==> src/rtl/vend_pkg.sv <==
// vend_pkg: shared state encoding and coin codes for the multi-slot vending controller.
package vend_pkg;

  typedef logic [1:0] state_t;

  localparam state_t COLLECT = 2'd0;
  localparam state_t VEND    = 2'd1;
  localparam state_t REFUND  = 2'd2;

  localparam logic [1:0] COIN_NONE = 2'b00;
  localparam logic [1:0] COIN_C1   = 2'b01;
  localparam logic [1:0] COIN_C2   = 2'b10;
  localparam logic [1:0] COIN_C3   = 2'b11;

endpackage

==> src/rtl/vend_fsm_multi_if.sv <==
// vend_fsm_multi_if: front-end requests in, dispenser/hopper pulses and status out.
interface vend_fsm_multi_if #(
  parameter int NUM_ITEMS = 4,
  parameter int CRED_W    = 5,
  parameter int SEL_W     = $clog2(NUM_ITEMS)
);

  logic [1:0]           coin;
  logic [SEL_W-1:0]     sel;
  logic                 sel_vld;
  logic                 cancel;
  logic                 vend;
  logic [SEL_W-1:0]     vend_item;
  logic                 chg;
  logic                 coin_rej;
  logic                 sel_err;
  logic                 busy;
  logic [CRED_W-1:0]    credit;
  logic [NUM_ITEMS-1:0] sold_out;

  modport master (
    output coin, sel, sel_vld, cancel,
    input  vend, vend_item, chg, coin_rej, sel_err, busy, credit, sold_out
  );

  modport slave (
    input  coin, sel, sel_vld, cancel,
    output vend, vend_item, chg, coin_rej, sel_err, busy, credit, sold_out
  );

endinterface

==> src/rtl/vend_stock_bank.sv <==
// vend_stock_bank: one stock counter per slot, decremented by strobe, with a registered sold-out map.
module vend_stock_bank #(
  parameter int NUM_ITEMS  = 4,
  parameter int STOCK_INIT = 7,
  parameter int STOCK_W    = 4,
  parameter int SEL_W      = $clog2(NUM_ITEMS)
) (
  input  logic                 clk,
  input  logic                 rst,
  input  logic                 dec,
  input  logic [SEL_W-1:0]     idx,
  output logic [NUM_ITEMS-1:0] empty,
  output logic [NUM_ITEMS-1:0] sold_out
);

  logic [STOCK_W-1:0] stock [NUM_ITEMS];

  // Reload every slot on reset; take one unit from the indexed slot, never below zero.
  always_ff @(posedge clk or posedge rst) begin
    if (rst) begin
      for (int k = 0; k < NUM_ITEMS; k++) stock[k] <= STOCK_W'(STOCK_INIT);
    end else if (dec) begin
      for (int k = 0; k < NUM_ITEMS; k++) begin
        if (idx == SEL_W'(k) && stock[k] != '0) stock[k] <= stock[k] - STOCK_W'(1);
      end
    end
  end

  // Live zero flags, used for the purchase check so it never lags the counters.
  always_comb begin
    for (int k = 0; k < NUM_ITEMS; k++) empty[k] = (stock[k] == '0);
  end

  // Registered copy for the outside world, one cycle behind the counters.
  always_ff @(posedge clk or posedge rst) begin
    if (rst) sold_out <= '0;
    else     sold_out <= empty;
  end

endmodule

==> src/rtl/vend_fsm_multi.sv <==
// vend_fsm_multi: three-coin, multi-slot vending FSM with serial change/refund.
module vend_fsm_multi
  import vend_pkg::*;
#(
  parameter int COIN1_VAL  = 1,
  parameter int COIN2_VAL  = 2,
  parameter int COIN3_VAL  = 5,
  parameter int PRICE      = 3,
  parameter int NUM_ITEMS  = 4,
  parameter int STOCK_INIT = 7,
  parameter int CRED_W     = 5,
  parameter int STOCK_W    = 4,
  parameter int SEL_W      = $clog2(NUM_ITEMS)
) (
  input  logic            clk,
  input  logic            rst,
  vend_fsm_multi_if.slave bus
);

  localparam logic [CRED_W:0]   CRED_MAX = (CRED_W+1)'((1 << CRED_W) - 1);
  localparam logic [CRED_W-1:0] PRICE_C  = CRED_W'(PRICE);

  state_t               state, state_n;
  logic [CRED_W-1:0]    credit, credit_n;
  logic [SEL_W-1:0]     item, item_n;
  logic                 vend_pulse, vend_n;
  logic                 chg_pulse, chg_n;
  logic                 rej_pulse, rej_n;
  logic                 err_pulse, err_n;
  logic                 dec;
  logic                 coin_in;
  logic                 sel_ok;
  logic [CRED_W:0]      coin_val;
  logic [CRED_W:0]      sum;
  logic [NUM_ITEMS-1:0] empty;
  logic [NUM_ITEMS-1:0] sold_out;

  vend_stock_bank #(
    .NUM_ITEMS (NUM_ITEMS),
    .STOCK_INIT(STOCK_INIT),
    .STOCK_W   (STOCK_W),
    .SEL_W     (SEL_W)
  ) u_stock (
    .clk     (clk),
    .rst     (rst),
    .dec     (dec),
    .idx     (bus.sel),
    .empty   (empty),
    .sold_out(sold_out)
  );

  assign coin_in = (bus.coin != COIN_NONE);
  assign sum     = {1'b0, credit} + coin_val;

  // Translate the coin code into credit units.
  always_comb begin
    case (bus.coin)
      COIN_C1: coin_val = (CRED_W+1)'(COIN1_VAL);
      COIN_C2: coin_val = (CRED_W+1)'(COIN2_VAL);
      COIN_C3: coin_val = (CRED_W+1)'(COIN3_VAL);
      default: coin_val = '0;
    endcase
  end

  // A request is serviceable only if it names an existing slot that still has stock.
  always_comb begin
    sel_ok = 1'b0;
    for (int k = 0; k < NUM_ITEMS; k++) begin
      if (bus.sel == SEL_W'(k) && !empty[k]) sel_ok = 1'b1;
    end
  end

  // Next-state logic: vend work and each change pulse happen on the edge that enters the cycle showing them.
  always_comb begin
    state_n  = state;
    credit_n = credit;
    item_n   = item;
    vend_n   = 1'b0;
    chg_n    = 1'b0;
    rej_n    = 1'b0;
    err_n    = 1'b0;
    dec      = 1'b0;
    case (state)
      COLLECT: begin
        if (bus.cancel) begin
          rej_n = coin_in;
          if (credit != '0) begin
            state_n  = REFUND;
            chg_n    = 1'b1;
            credit_n = credit - CRED_W'(1);
          end
        end else if (bus.sel_vld) begin
          rej_n = coin_in;
          if (sel_ok && credit >= PRICE_C) begin
            state_n  = VEND;
            vend_n   = 1'b1;
            item_n   = bus.sel;
            dec      = 1'b1;
            credit_n = credit - PRICE_C;
          end else begin
            err_n = 1'b1;
          end
        end else if (coin_in) begin
          if (sum <= CRED_MAX) credit_n = sum[CRED_W-1:0];
          else                 rej_n    = 1'b1;
        end
      end
      VEND, REFUND: begin
        rej_n = coin_in;
        if (credit != '0) begin
          state_n  = REFUND;
          chg_n    = 1'b1;
          credit_n = credit - CRED_W'(1);
        end else begin
          state_n = COLLECT;
        end
      end
      default: state_n = COLLECT;
    endcase
  end

  // State, credit and all output pulses are registered; reset drops any pulse in flight.
  always_ff @(posedge clk or posedge rst) begin
    if (rst) begin
      state      <= COLLECT;
      credit     <= '0;
      item       <= '0;
      vend_pulse <= 1'b0;
      chg_pulse  <= 1'b0;
      rej_pulse  <= 1'b0;
      err_pulse  <= 1'b0;
    end else begin
      state      <= state_n;
      credit     <= credit_n;
      item       <= item_n;
      vend_pulse <= vend_n;
      chg_pulse  <= chg_n;
      rej_pulse  <= rej_n;
      err_pulse  <= err_n;
    end
  end

  assign bus.vend      = vend_pulse;
  assign bus.vend_item = item;
  assign bus.chg       = chg_pulse;
  assign bus.coin_rej  = rej_pulse;
  assign bus.sel_err   = err_pulse;
  assign bus.busy      = (state != COLLECT);
  assign bus.credit    = credit;
  assign bus.sold_out  = sold_out;

endmodule

==> src/flat_wrapper.sv <==
// flat-port wrapper written by rule: the top's interface ports become plain ports
module vend_fsm_multi_flat import vend_pkg::*;
#(
  parameter int COIN1_VAL  = 1,
  parameter int COIN2_VAL  = 2,
  parameter int COIN3_VAL  = 5,
  parameter int PRICE      = 3,
  parameter int NUM_ITEMS  = 4,
  parameter int STOCK_INIT = 7,
  parameter int CRED_W     = 5,
  parameter int STOCK_W    = 4,
  parameter int SEL_W      = $clog2(NUM_ITEMS)
)
  (clk, rst, bus_coin, bus_sel, bus_sel_vld, bus_cancel, bus_vend, bus_vend_item, bus_chg, bus_coin_rej, bus_sel_err, bus_busy, bus_credit, bus_sold_out);
  vend_fsm_multi_if #(.NUM_ITEMS(NUM_ITEMS), .CRED_W(CRED_W), .SEL_W(SEL_W)) bus_i ();
  input  logic clk;
  input  logic rst;
  input wire logic [$bits(bus_i.coin)-1:0] bus_coin;
  input wire logic [$bits(bus_i.sel)-1:0] bus_sel;
  input wire logic [$bits(bus_i.sel_vld)-1:0] bus_sel_vld;
  input wire logic [$bits(bus_i.cancel)-1:0] bus_cancel;
  output wire logic [$bits(bus_i.vend)-1:0] bus_vend;
  output wire logic [$bits(bus_i.vend_item)-1:0] bus_vend_item;
  output wire logic [$bits(bus_i.chg)-1:0] bus_chg;
  output wire logic [$bits(bus_i.coin_rej)-1:0] bus_coin_rej;
  output wire logic [$bits(bus_i.sel_err)-1:0] bus_sel_err;
  output wire logic [$bits(bus_i.busy)-1:0] bus_busy;
  output wire logic [$bits(bus_i.credit)-1:0] bus_credit;
  output wire logic [$bits(bus_i.sold_out)-1:0] bus_sold_out;
  assign bus_i.coin = bus_coin;
  assign bus_i.sel = bus_sel;
  assign bus_i.sel_vld = bus_sel_vld;
  assign bus_i.cancel = bus_cancel;
  assign bus_vend = bus_i.vend;
  assign bus_vend_item = bus_i.vend_item;
  assign bus_chg = bus_i.chg;
  assign bus_coin_rej = bus_i.coin_rej;
  assign bus_sel_err = bus_i.sel_err;
  assign bus_busy = bus_i.busy;
  assign bus_credit = bus_i.credit;
  assign bus_sold_out = bus_i.sold_out;
  vend_fsm_multi #(.COIN1_VAL(COIN1_VAL), .COIN2_VAL(COIN2_VAL), .COIN3_VAL(COIN3_VAL), .PRICE(PRICE), .NUM_ITEMS(NUM_ITEMS), .STOCK_INIT(STOCK_INIT), .CRED_W(CRED_W), .STOCK_W(STOCK_W), .SEL_W(SEL_W)) u_core (.clk(clk), .rst(rst), .bus(bus_i));
endmodule
==> config.mk <==
export PLATFORM = asap7
export DESIGN_NAME = vend_fsm_multi_flat
export DESIGN_NICKNAME = d
export VERILOG_FILES = /design/src/rtl/vend_pkg.sv /design/src/rtl/vend_fsm_multi_if.sv /design/src/rtl/vend_stock_bank.sv /design/src/rtl/vend_fsm_multi.sv /design/src/flat_wrapper.sv
export SDC_FILE = /design/constraint.sdc
export NUM_CORES = 1
export LEC_CHECK = 0
export BUFFER_PORTS_ARGS = -buffer_cell BUFx2_ASAP7_75t_R
export CORE_ASPECT_RATIO = 1.75
export CORE_MARGIN = 1.5
export CORE_UTILIZATION = 53
export CORNER = TC
export CTS_CLUSTER_SIZE = 8
export DETAILED_ROUTE_END_ITERATION = 6
export PLACE_DENSITY_LB_ADDON = 0.12
export SLEW_MARGIN = 20
export SYNTH_ARGS = -nofsm -noshare
export SYNTH_HDL_FRONTEND = slang
export SYNTH_SLANG_ARGS = --single-unit
export TNS_END_PERCENT = 30
==> constraint.sdc <==
# times in ps, capacitances in fF
create_clock -name clk -period 345 [get_ports clk]
set_clock_uncertainty 10 [all_clocks]
set_input_delay 34.5 -clock clk [delete_from_list [all_inputs] [get_ports clk]]
set_output_delay 34.5 -clock clk [all_outputs]
set_load 1 [all_outputs]
* After elaboration in Yosys (flattened, before gate mapping)
Index checks and enable logic that the tools add are counted.
Storage, ports and cells: register bits after elaboration 33, input port bits 8, output and inout bits 16
Operators by class: $add $sub $neg 7, $lt $le $gt $ge 2, equal/unequal tests 14, mux-type cells 34, bitwise operators 1, reduce and logical (&&, ||, !) cells 35
Operator list (count):
- 5-bit 2-to-1 mux | 6
- 1-bit 2-to-1 mux | 18
- 4-bit zero test | 4
- 4-bit nonzero test | 4
- 4-bit by 1-bit subtractor with 4-bit output, second input constant | 4
- 4-bit by 3-bit != test with 1-bit output, second input constant | 3
- 2-bit equality test, second input constant | 5
- 2-bit 2-to-1 mux | 5
- 5-bit case mux with 2 select lines | 1
- 1-bit logical AND | 9
- 3-bit case mux with 3 select lines | 1
- 2-bit AND reduction | 4
- 4-bit AND reduction | 2
- 5-bit by 3-bit adder with 6-bit output | 1
- 2-bit by 1-bit equality test with 1-bit output, second input constant | 3
- 6-bit by 5-bit less-or-equal comparator with 1-bit output, second input constant | 1
- 3-bit by 2-bit != test with 1-bit output, second input constant | 2
- 2-bit nonzero test | 3
- 5-bit by 2-bit greater-or-equal comparator with 1-bit output, second input constant | 1
- 5-bit nonzero test | 1
- 5-bit by 1-bit subtractor with 5-bit output, second input constant | 1
- 5-bit by 2-bit subtractor with 5-bit output, second input constant | 1
- 1-bit zero test | 4
- 2-bit zero test | 2
- 6 further kinds | 7

* Logic depth before layout (Yosys ltp)
Gate-level depths: netlist of the first run.
depth in word-level cells 13, mapped depth 11

* Cells and area by module
From an unflattened synthesis of the first run, not the netlist that was laid out.
Unflattened totals: cell total of the unflattened synthesis 197, area total of the unflattened synthesis 28.329 µm²
By module, submodules not included:
- vend_fsm_multi | instances 1, cells an instance 119, area an instance 15.703 µm², sequential area each 4.928 µm²
- vend_stock_bank | instances 1, cells an instance 78, area an instance 12.626 µm², sequential area each 7.582 µm²

* Worst setup path after synthesis of the first run
No wires, ideal clock.
path kind reg2reg, from reg u_core.credit[0], in the netlist u_core.bus.credit[0], to reg u_core.credit[4], in the netlist u_core.bus.credit[4], arrival 350.3 ps, data required time 326.5 ps, slack -23.7 ps, stages on the path, launching flop included 12, path buffers 2, clock period less this slack 368.7 ps, path through DFFASRHQNx1 BUFx3 INVx1 NAND2x1 AOI21x1 FAx1 NOR3x1 OR3x1 AO32x1 BUFx3 AO221x2 AO22x2
On the way: cells in the longest elaborated chain, start to end 6, elaborated cells between the ends (all ways) 17
Ends and longest elaborated chain:
- start: declaration | RTL line vend_fsm_multi.sv:24 | logic [CRED_W-1:0] credit, credit_n;
- start signal: assignment | RTL line vend_fsm_multi.sv:134 | credit <= credit_n;
- parallel branches: the longest is 6 deep, another holds 5-bit by 3-bit adder with 6-bit output
Several ways; the timed one is not identified. The select of a mux whose other input is x is not followed. A chain may end at the register's enable or synchronous reset.

* Worst setup path in the final report of the first run
Same ends and word-level chain as after synthesis.

==> flow_metrics.tcl, run 1 <==
set metrics [dict create \
    status "completed" \
    cts_hold_buf 0 \
    synth.largest_area_cell "DFFASRHQNx1" \
    cp_max_fo 7 \
    port_buffers 23 \
    placed_cells 315 \
    r2r_end "u_core.bus.credit[4]" \
    maxCapViolCount 0 \
    grt_first_pass_wirelength_um 848 \
    hold_class "input port to register" \
    synth-seq-cells 33 \
    finalMaxSlewViolations 0 \
    cts_buffer_depth 2 \
    p_clk_share_pct 13.4 \
    rrSetupSlack_ps 7 \
    htree_levels 2 \
    cp_slowest_cell "DFFASRHQNx1" \
    drt_wl_total_um 536 \
    via_count 1945 \
    final_cell_count_no_fill 325 \
    timing.final.crit_share_pct 98.0 \
    path_cells "INVx5 > NAND2x2 > AOI21x1 > FAx1 > NOR3x1 > OR3x1 > AO32x2 > NOR2x1 > AO22x2" \
    synth_top_cell_area_share_pct 44.1 \
    syn_to_final_growth_pct 22.0 \
    pwr-share-comb_pct 49.6 \
    num_io_pins 24 \
    min_from "bus_coin[1]" \
    final_util_pct 66.5 \
    worstPathArrival_ps 366 \
    cts_tree "done" \
    synth_area_um2 28.4 \
    gp_congestion 0.540 \
    p_int_mw 0.294 \
    hold_depth 2 \
    routed_via_density 5.98 \
    use_m4_pct 1.61 \
    drc 0 \
    final_cell_mix "33 x DFFASRHQNx1, 33 x TIEHIx1, 29 x BUFx2, 24 x INVx1, 13 x XNOR2x2" \
    finalHoldViolCount 0 \
    root_buffer "BUFx2" \
    start_util_pct 54.5 \
    power_mw 0.475 \
    p_sw_mw 0.181 \
    powerDensity_nw_per_um2 13700 \
    synth_cell_types 38 \
    nets 264 \
    dp.final_hpwl_um 425 \
    use_m3_pct 14.6 \
    drive_gt1_share_pct 37.3 \
    crit_type "register to register" \
    die_w_um 8.53 \
    end_kind "register" \
    dr.pass1.iters 4 \
    seq_power_share_pct 37.0 \
    ys_warn_count 1 \
    clkSlewWorstSetupHoldPaths_ps 31 \
    setup_viol 0 \
    core_area_um2 52.1 \
    hold_path_end "u_core.bus.coin_rej" \
    cts_made_buffers 5 \
    p_leak_nw 23.9 \
    min_period_ps 338 \
    swShare_pct 38.1 \
    worstSetupStartpointType "register" \
    postSynthAreaPerCell_um2 0.151 \
    die_y_um 12.7 \
    ys_seq_area_share_pct 44.1 \
    diodes 0 \
    wl_per_cell_um 1.65 \
    grt_pass1_vias 1862 \
    grt_use_m2_pct 11.0 \
    path_buf_inv 1 \
    grt_max_degree 20 \
    grt-ovfl-total 0 \
    insertion_delay_ps 51 \
    r2r-start "u_core.bus.credit[0]" \
    synthCells 188 \
    ant_nets 0 \
    tightestPinTransition_ps 196 \
    fmax_mhz 2960 \
    ir_drop_uv 7240 \
    dieArea_um2 108 \
    path_delay_family "simple AND/OR/NAND/NOR gates" \
    worstRegToRegCells 9 \
    slowest_delay_ps 77 \
    cp.required_ps 373 \
    maxSlewHeadroom_pct 38.8 \
    drt_iter0_drc 33 \
    synth.area.top_cells "DFFASRHQNx1 44%, XNOR2x2 7.4%, INVx1 3.9%" \
    track_usage_pct 6.15 \
    cts.sinks 33 \
    row_count 35 \
    busiest_layer "M3" \
]
[repair_timing]
item	4_1_cts	5_1_grt
gates resized for setup	1	0
endpoints found under the setup margin	3	5
setup buffers	1	2
pin swaps	1	1
cloned	0	0
[worst register-to-register path, stage by stage, from the launching register on]
cell and delay, ps:
DFFASRHQNx1 77, INVx5 14, NAND2x2 13, AOI21x1 13, FAx1 35, NOR3x1 28
OR3x1 31, AO32x2 47, NOR2x1 28, AO22x2 29
[layer usage]
layer | wire length [um] | vias to the layer above | share of wire, %
M3 | 320 | 82 | 60
M7 | 0 | - | 0
M4 | 39 | 18 | 7.3
M6 | 0 | 0 | 0
M2 | 163 | 1106 | 30
M1 | - | 739 | -
M5 | 12 | 0 | 2.2
[cells by family after synthesis]
group	count (synthesis)	share of synthesized area (%)
AO/OA/AOI/OAI	37	16.4
other	1	0.154
AND/OR/NAND/NOR	69	24.3
buffers and inverters	34	6.94
XOR/XNOR	13	7.35
adder cells (fa/ha/maj)	1	0.720
flip-flops	33	44.1
[registers in the layout (all words and copies together) (netlist names)]
| register | cells |
|---|---|
| u_core.bus.sel_err | 1 |
| u_core.u_stock.sold_out | 4 |
| u_core.bus.credit | 5 |
| u_core.state | 2 |
| u_core.bus.vend_item | 2 |
| u_core.bus.coin_rej | 1 |
| u_core.u_stock.stock | 16 |
| u_core.bus.chg | 1 |
| u_core.bus.vend | 1 |
[power groups by stage]
stage                     Sequential [mW]  Combinational (mW)  Clock, mW
after CTS                           0.175               0.232     0.0642
after global placement              0.178               0.228          0
after floorplan                     0.172               0.193          0
after detailed placement            0.179               0.230          0
final                               0.176               0.236     0.0636
after global routing                0.177               0.246     0.0677
[metrics by stage]
step	area, um^2	setup TNS (ps)	setup slack, ps	hold slack (ps)
after global routing	34.6	-1.03	-1.03	3.58
after global placement	33.7	0	5.38	45.3
final	34.6	0	6.88	5.78
after floorplan	29.9	0	2.20	42.7
after detailed placement	33.7	0	0.428	45.7
after CTS	34.4	0	6.15	5.24
[how the worst max path moves through the flow]
stage | cells past startpoint | start | slack, ps | end
global route | 9 | u_core.bus.credit[0] | -1 | u_core.bus.credit[4]
detailed placement | 9 | u_core.bus.credit[0] | 0.4 | u_core.bus.credit[4]
floorplan | 11 | u_core.bus.credit[0] | 2 | u_core.bus.credit[4]
finish | 9 | u_core.bus.credit[0] | 7 | u_core.bus.credit[4]
CTS | 9 | u_core.bus.credit[0] | 6 | u_core.bus.credit[4]
global placement | 9 | u_core.bus.credit[0] | 5 | u_core.bus.credit[4]
[synthesized netlist by cell type, drive strengths merged]
library cell,n
DFFASRHQN,33
INV,26
XNOR2,13
AND4,12
AND3,11
NAND2,10
OR3,10
NOR2,9
BUF,8
AND2,7
AO21,7
AOI21,6
OA21,6
OA211,5
OR2,4
OAI21,3
AND5,2
AO221,2
AO22,2
AO31,2
NOR3,2
OA31,2
AO32,1
AOI211,1
FA,1
OR4,1
OR5,1
TIEHI,1
[layout make-up]
| class | instances | area [um^2] |
|---|---|---|
| timing repair buffer | 36 | 2.87 |
| clock buffer | 7 | 0.612 |
| tie | 33 | 1.44 |
| sequential | 33 | 12.5 |
| inverter | 26 | 1.21 |
| tap | 70 | 2.04 |
| fill | 309 | 17.5 |
| multi-input combinational | 120 | 13.9 |
(Power assumes the default switching activity.)
==> run 2, diff against run 1 <==
- ABC_AREA: unset -> 1
- CORE_UTILIZATION: 53 -> 54
==> run 2 against run 1 <==
- hold slack got worse by 2.9 ps
- first-iteration DRC count increased by 15%
- design area increased by 17%
- synthesized area rose by 20%
- clock-buffer cell count stayed put
- routed wire length increased by 6.2%
- die area grew 13%
- largest power group unchanged
- critical path depth rose by 1
- maximum frequency rose by 6.5%
- sequential cell count did not move
- total power increased by 2.0%
- non-clock buffer count shrank 2
==> flow_metrics.tcl, run 2 <==
set metrics [dict create \
    status "completed" \
    powerDensity_nw_per_um2 11900 \
    yosys.cell_count.top_type "INVx1" \
    p_leak_nw 28.0 \
    seq_power_share_pct 32.5 \
    ir_drop_uv 2330 \
    path_cells "INVx2 > NAND2x1 > AOI21x1 > FAx1 > OR3x1 > AND2x2 > OAI21x1 > AOI21x1 > NAND2x1 > NAND2x1" \
    p_clk_share_pct 13.0 \
    die_w_um 9.01 \
    start_util_pct 55.5 \
    use_m4_pct 1.69 \
    htree_levels 2 \
    async_flop_share_pct 100 \
    setup_ws_ps 27.5 \
    hold_class "input port to asynchronous set/reset pin" \
    dr.pass1.iters 3 \
    postSynthAreaPerCell_um2 0.133 \
    final_cell_mix "44 x NAND2x1, 44 x INVx1, 33 x DFFASRHQNx1, 33 x TIEHIx1, 31 x OAI21x1" \
    synth_common_cells "45 x INVx1, 44 x NAND2x1, 33 x DFFASRHQNx1" \
    fmax_mhz 3150 \
    drt_wl_total_um 569 \
    die_y_um 13.5 \
    seqCellArea_um2 12.5 \
    grt_pass1_vias 2142 \
    insertion_delay_ps 51 \
    row_count 38 \
    cp_max_fo 5 \
    syn_to_final_growth_pct 18.7 \
    crit_top_cell "NAND2x1" \
    port_buffers 23 \
    root_buffer "BUFx2" \
    wl_per_cell_um 1.42 \
    grt_max_degree 34 \
    crit_type "register to register" \
    drc 0 \
    synth_area_um2 34.1 \
    multi_input_area_um2 18.8 \
    synth_top_cell_area_share_pct 36.7 \
    rsz0062_at_grt "no" \
    grt_first_pass_wirelength_um 947 \
    synthCells 256 \
    end_kind "register" \
    worstSetupStartpointType "register" \
    hold_ws_ps 2.89 \
    cts_buffer_depth 2 \
    final_area_um2 40.5 \
    dp.final_hpwl_um 481 \
    cp.required_ps 369 \
    tightestPinTransition_ps 119 \
    grt-ovfl-total 0 \
    swShare_pct 44.3 \
    path_buf_inv 1 \
    setup_viol 0 \
    drive_gt1_share_pct 23.6 \
    postCtsSetupBuffers 0 \
    num_io_pins 24 \
    timing.final.crit_share_pct 92.0 \
    clkSlewWorstSetupHoldPaths_ps 30 \
    drt_iter0_drc 38 \
    cts.sinks 33 \
    path_delay_family "simple AND/OR/NAND/NOR gates" \
    reg_top3 "u_core.u_stock.stock x16, u_core.bus.credit x5, u_core.u_stock.sold_out x4" \
    cts_made_buffers 5 \
    grt_use_m2_pct 10.4 \
    largest_reg_flops 16 \
    worst-path-stages 10 \
    power_mw 0.484 \
    synth_cell_types 26 \
    via_count 2158 \
    worstRegToRegCells 10 \
    ys_warn_count 1 \
    finalMaxSlewViolations 0 \
    track_usage_pct 6.23 \
    p_sw_mw 0.215 \
    fill_cells 347 \
    cts_tree "done" \
    dpl_worst_slack_ps 26.6 \
    post_dp_cell_area_um2 39.9 \
    synth.largest_area_cell "DFFASRHQNx1" \
    cp_slowest_cell "DFFASRHQNx1" \
    maxCapViolCount 0 \
    core_area_um2 61.5 \
    synth.area.top_cells "DFFASRHQNx1 37%, NAND2x1 11%, OAI21x1 11%" \
    regMostFlops "u_core.u_stock.stock" \
    routed_via_density 5.37 \
    cts_hold_buf 0 \
    busiest_layer "M3" \
    use_m3_pct 15.2 \
    ant_nets 0 \
    finalHoldViolCount 0 \
    nets 335 \
    synth-main-ff-cell "DFFASRHQNx1" \
    gp_congestion 0.516 \
    worstPathArrival_ps 341 \
    pwr-share-comb_pct 54.5 \
    p_int_mw 0.269 \
    diodes 0 \
    synth-seq-cells 33 \
    maxSlewHeadroom_pct 62.9 \
    slowest_delay_ps 68 \
    ys_seq_area_share_pct 36.7 \
    dieArea_um2 122 \
    min_period_ps 317 \
    cts_resized 0 \
]
run 2: worst paths after layout:
check                                        start                  endpoint  slack [ps]
setup / recovery              u_core.bus.credit[0]      u_core.bus.credit[4]          28
setup reg to reg              u_core.bus.credit[0]      u_core.bus.credit[4]          28
hold / removal                                 rst           u_core.state[1]           3
hold reg to reg            u_core.bus.vend_item[1]   u_core.bus.vend_item[1]          46
max in group asynchronous                      rst  u_core.u_stock.stock[12]         251
min in group clk                        bus_sel[1]   u_core.bus.vend_item[1]           8
run 2: final cells by class:
class	instances	share of cell area [%]
Multi-Input combinational cell	171	46.5
Clock buffer	7	1.51
Sequential cell	33	30.9
Tap cell	76	5.47
Inverter	48	5.43
Tie cell	33	3.56
Timing Repair Buffer	34	6.66
run 2: routing by layer:
layer / part of all wire [%] / wire, um
M7: 0 / 0
M6: 0 / 0
M5: 3.7 / 21
M4: 4.0 / 23
M3: 61 / 348
M2: 31 / 176
run 2: cell families after synthesis:
logic type	after synthesis	share of synthesized area [%]
and+or+nand+nor	103	30.5
AOI/OAI and AO/OA	54	18.0
buffers and inverters	51	8.03
DFF	33	36.7
xor gates and xnor gates	13	6.11
adders and majority gates	1	0.598
other	1	0.128
run 2: tightest hold or removal path, stage by stage:
cell and delay, ps:
BUFx2 15, INVx1 7, BUFx3 47
run 2: stage by stage:
| stage | TNS [ps] | util [%] | instances |
|---|---|---|---|
| floorplan | -25.5 | - | 288 |
| global placement | 0 | 64.9 | 395 |
| detailed placement | 0 | 64.9 | 395 |
| CTS | 0 | 65.9 | 402 |
| global route | 0 | 65.9 | 402 |
| finish | 0 | 65.9 | 402 |
run 2: power by group through the flow:
stage,clock network [mW],registers [mW],logic (mW)
floorplan,0,0.160,0.214
global placement,0,0.160,0.263
detailed placement,0,0.161,0.266
CTS,0.0643,0.158,0.266
global route,0.0684,0.160,0.279
finish,0.0627,0.158,0.264
==> run 3, diff against run 2 <==
- PLACE_DENSITY_LB_ADDON: 0.12 -> 0.25
==> run 3 against run 2 <==
- combinational power about the same
- setup slack got worse by 8.6 ps
- non-clock buffer count unchanged
- sequential power about the same
- clock-buffer cell count decreased by 1
- design area increased by 0.25%
- global-route usage increased by 0.28 points
- largest power group unchanged
- routed wire length increased by 1.9%
- critical endpoint unchanged
- utilization increased by 0.17 points
- first-iteration DRC count decreased by 37%
- clock power increased by 9.4%
- hold slack got worse by 2.4 ps
==> flow_metrics.tcl, run 3 (synthesized netlist as in run 2, its figures left out) <==
set metrics [dict create \
    ant_nets 0 \
    core_area_um2 61.5 \
    finalMaxSlewViolations 0 \
    diodes 0 \
    clkSlewWorstSetupHoldPaths_ps 32 \
    fin_setup_tns_ps 0 \
    maxSlewHeadroom_pct 62.8 \
    use_m3_pct 15.6 \
    dp.final_hpwl_um 491 \
    insertion_delay_ps 53 \
    nets 335 \
    cts_hold_buf 0 \
    grt_first_pass_wirelength_um 992 \
    hold_ws_ps 0.488 \
    row_count 38 \
    drt_wl_total_um 580 \
    num_io_pins 24 \
    cp_max_fo 5 \
    placed_cells 395 \
    p_sw_mw 0.220 \
    cts_made_buffers 5 \
    grt_max_degree 34 \
    cp.required_ps 370 \
    powerDensity_nw_per_um2 12000 \
    grt_use_m2_pct 11.6 \
    dr.pass1.iters 2 \
    timing.final.crit_share_pct 94.5 \
    root_buffer "BUFx2" \
    pwr-share-comb_pct 53.8 \
    worstSetupStartpointType "register" \
    seq_power_share_pct 32.2 \
    setup_viol 0 \
    status "completed" \
    hold_class "input port to asynchronous set/reset pin" \
    grt-ovfl-total 0 \
    p_int_mw 0.269 \
    postCtsSetupBuffers 0 \
    crit_type "register to register" \
    finalHoldViolCount 0 \
    final_cell_mix "44 x NAND2x1, 44 x INVx1, 33 x DFFASRHQNx1, 33 x TIEHIx1, 31 x OAI21x1" \
    min_period_ps 326 \
    cts_tree "done" \
    rsz0062_at_grt "no" \
    end_kind "register" \
    die_w_um 9.01 \
    track_usage_pct 6.51 \
    regMostFlops "u_core.u_stock.stock" \
    maxCapViolCount 0 \
    use_m4_pct 1.52 \
    gp_congestion 0.521 \
    dieArea_um2 122 \
    syn_to_final_growth_pct 19.0 \
    grt_pass1_vias 2135 \
    start_util_pct 55.5 \
    swShare_pct 44.9 \
    routed_via_density 5.42 \
    final_cell_count_no_fill 403 \
    tightestPinTransition_ps 119 \
    ir_drop_uv 2800 \
    fmax_mhz 3070 \
    p_clk_share_pct 14.0 \
    cts.sinks 33 \
    p_leak_nw 28.2 \
    reg_top3 "u_core.u_stock.stock x16, u_core.bus.credit x5, u_core.u_stock.sold_out x4" \
    wl_per_cell_um 1.44 \
    via_count 2184 \
    drt_iter0_drc 24 \
    largest_reg_flops 16 \
    htree_levels 2 \
    worstPathArrival_ps 352 \
    port_buffers 23 \
    busiest_layer "M3" \
    die_y_um 13.5 \
    drive_gt1_share_pct 23.9 \
    cts_buffer_depth 2 \
    drc 0 \
    cts_resized 0 \
]
## run 3: area by class of cell
| cell class | instances | area (um^2) |
|---|---|---|
| multi-input combinational | 171 | 18.8 |
| tie | 33 | 1.44 |
| clock buffer | 6 | 0.569 |
| tap | 76 | 2.22 |
| fill | 359 | 20.9 |
| timing repair buffer | 34 | 2.70 |
| sequential | 33 | 12.5 |
| clock inverter | 2 | 0.146 |
| inverter | 48 | 2.20 |
## run 3: power by group through the flow
stage,clock network [mW],registers (mW),logic [mW]
after floorplan,0,0.160,0.214
after CTS,0.0702,0.157,0.266
after global routing,0.0742,0.160,0.279
final,0.0686,0.157,0.263
after global placement,0,0.160,0.262
after detailed placement,0,0.161,0.265
## run 3: per-layer routing
layer	wire length [um]	vias to the layer above
M1	-	898
M2	181	1204
M3	355	65
M4	25	17
M5	17	0
M6	0	0
M7	0	-
## run 3: critical path, stage by stage, from the launching register on
cell,delay (ps)
DFFASRHQNx1,68
INVx2,18
NAND2x1,20
AOI21x1,21
FAx1,40
OR3x1,30
AND2x2,22
OAI21x1,13
AOI21x1,35
NAND2x1,17
NAND2x1,15
## run 3: final timing paths
| path | from | end | slack, ps | depth (start not counted) |
|---|---|---|---|---|
| max | u_core.bus.credit[0] | u_core.bus.credit[4] | 19 | 10 |
| min | rst | u_core.bus.coin_rej | 0.5 | 3 |
| max reg2reg | u_core.bus.credit[0] | u_core.bus.credit[4] | 19 | 10 |
| min reg2reg | u_core.bus.vend_item[0] | u_core.bus.vend_item[0] | 45 | 1 |
| max in group asynchronous | rst | u_core.u_stock.stock[6] | 252 | 3 |
| min in group clk | bus_sel[1] | u_core.bus.vend_item[1] | 5 | 3 |
## run 3: per-stage QoR
stage	instance area (um^2)	total power, mW	setup WS, ps	util [%]
final	40.6	0.489	18.9	66.1
after global routing	40.6	0.513	2.37	66.1
after CTS	40.6	0.493	18.1	66.1
after detailed placement	39.9	0.425	17.3	64.9
after global placement	39.9	0.421	26.3	64.9
after floorplan	35.5	0.374	-5.87	-
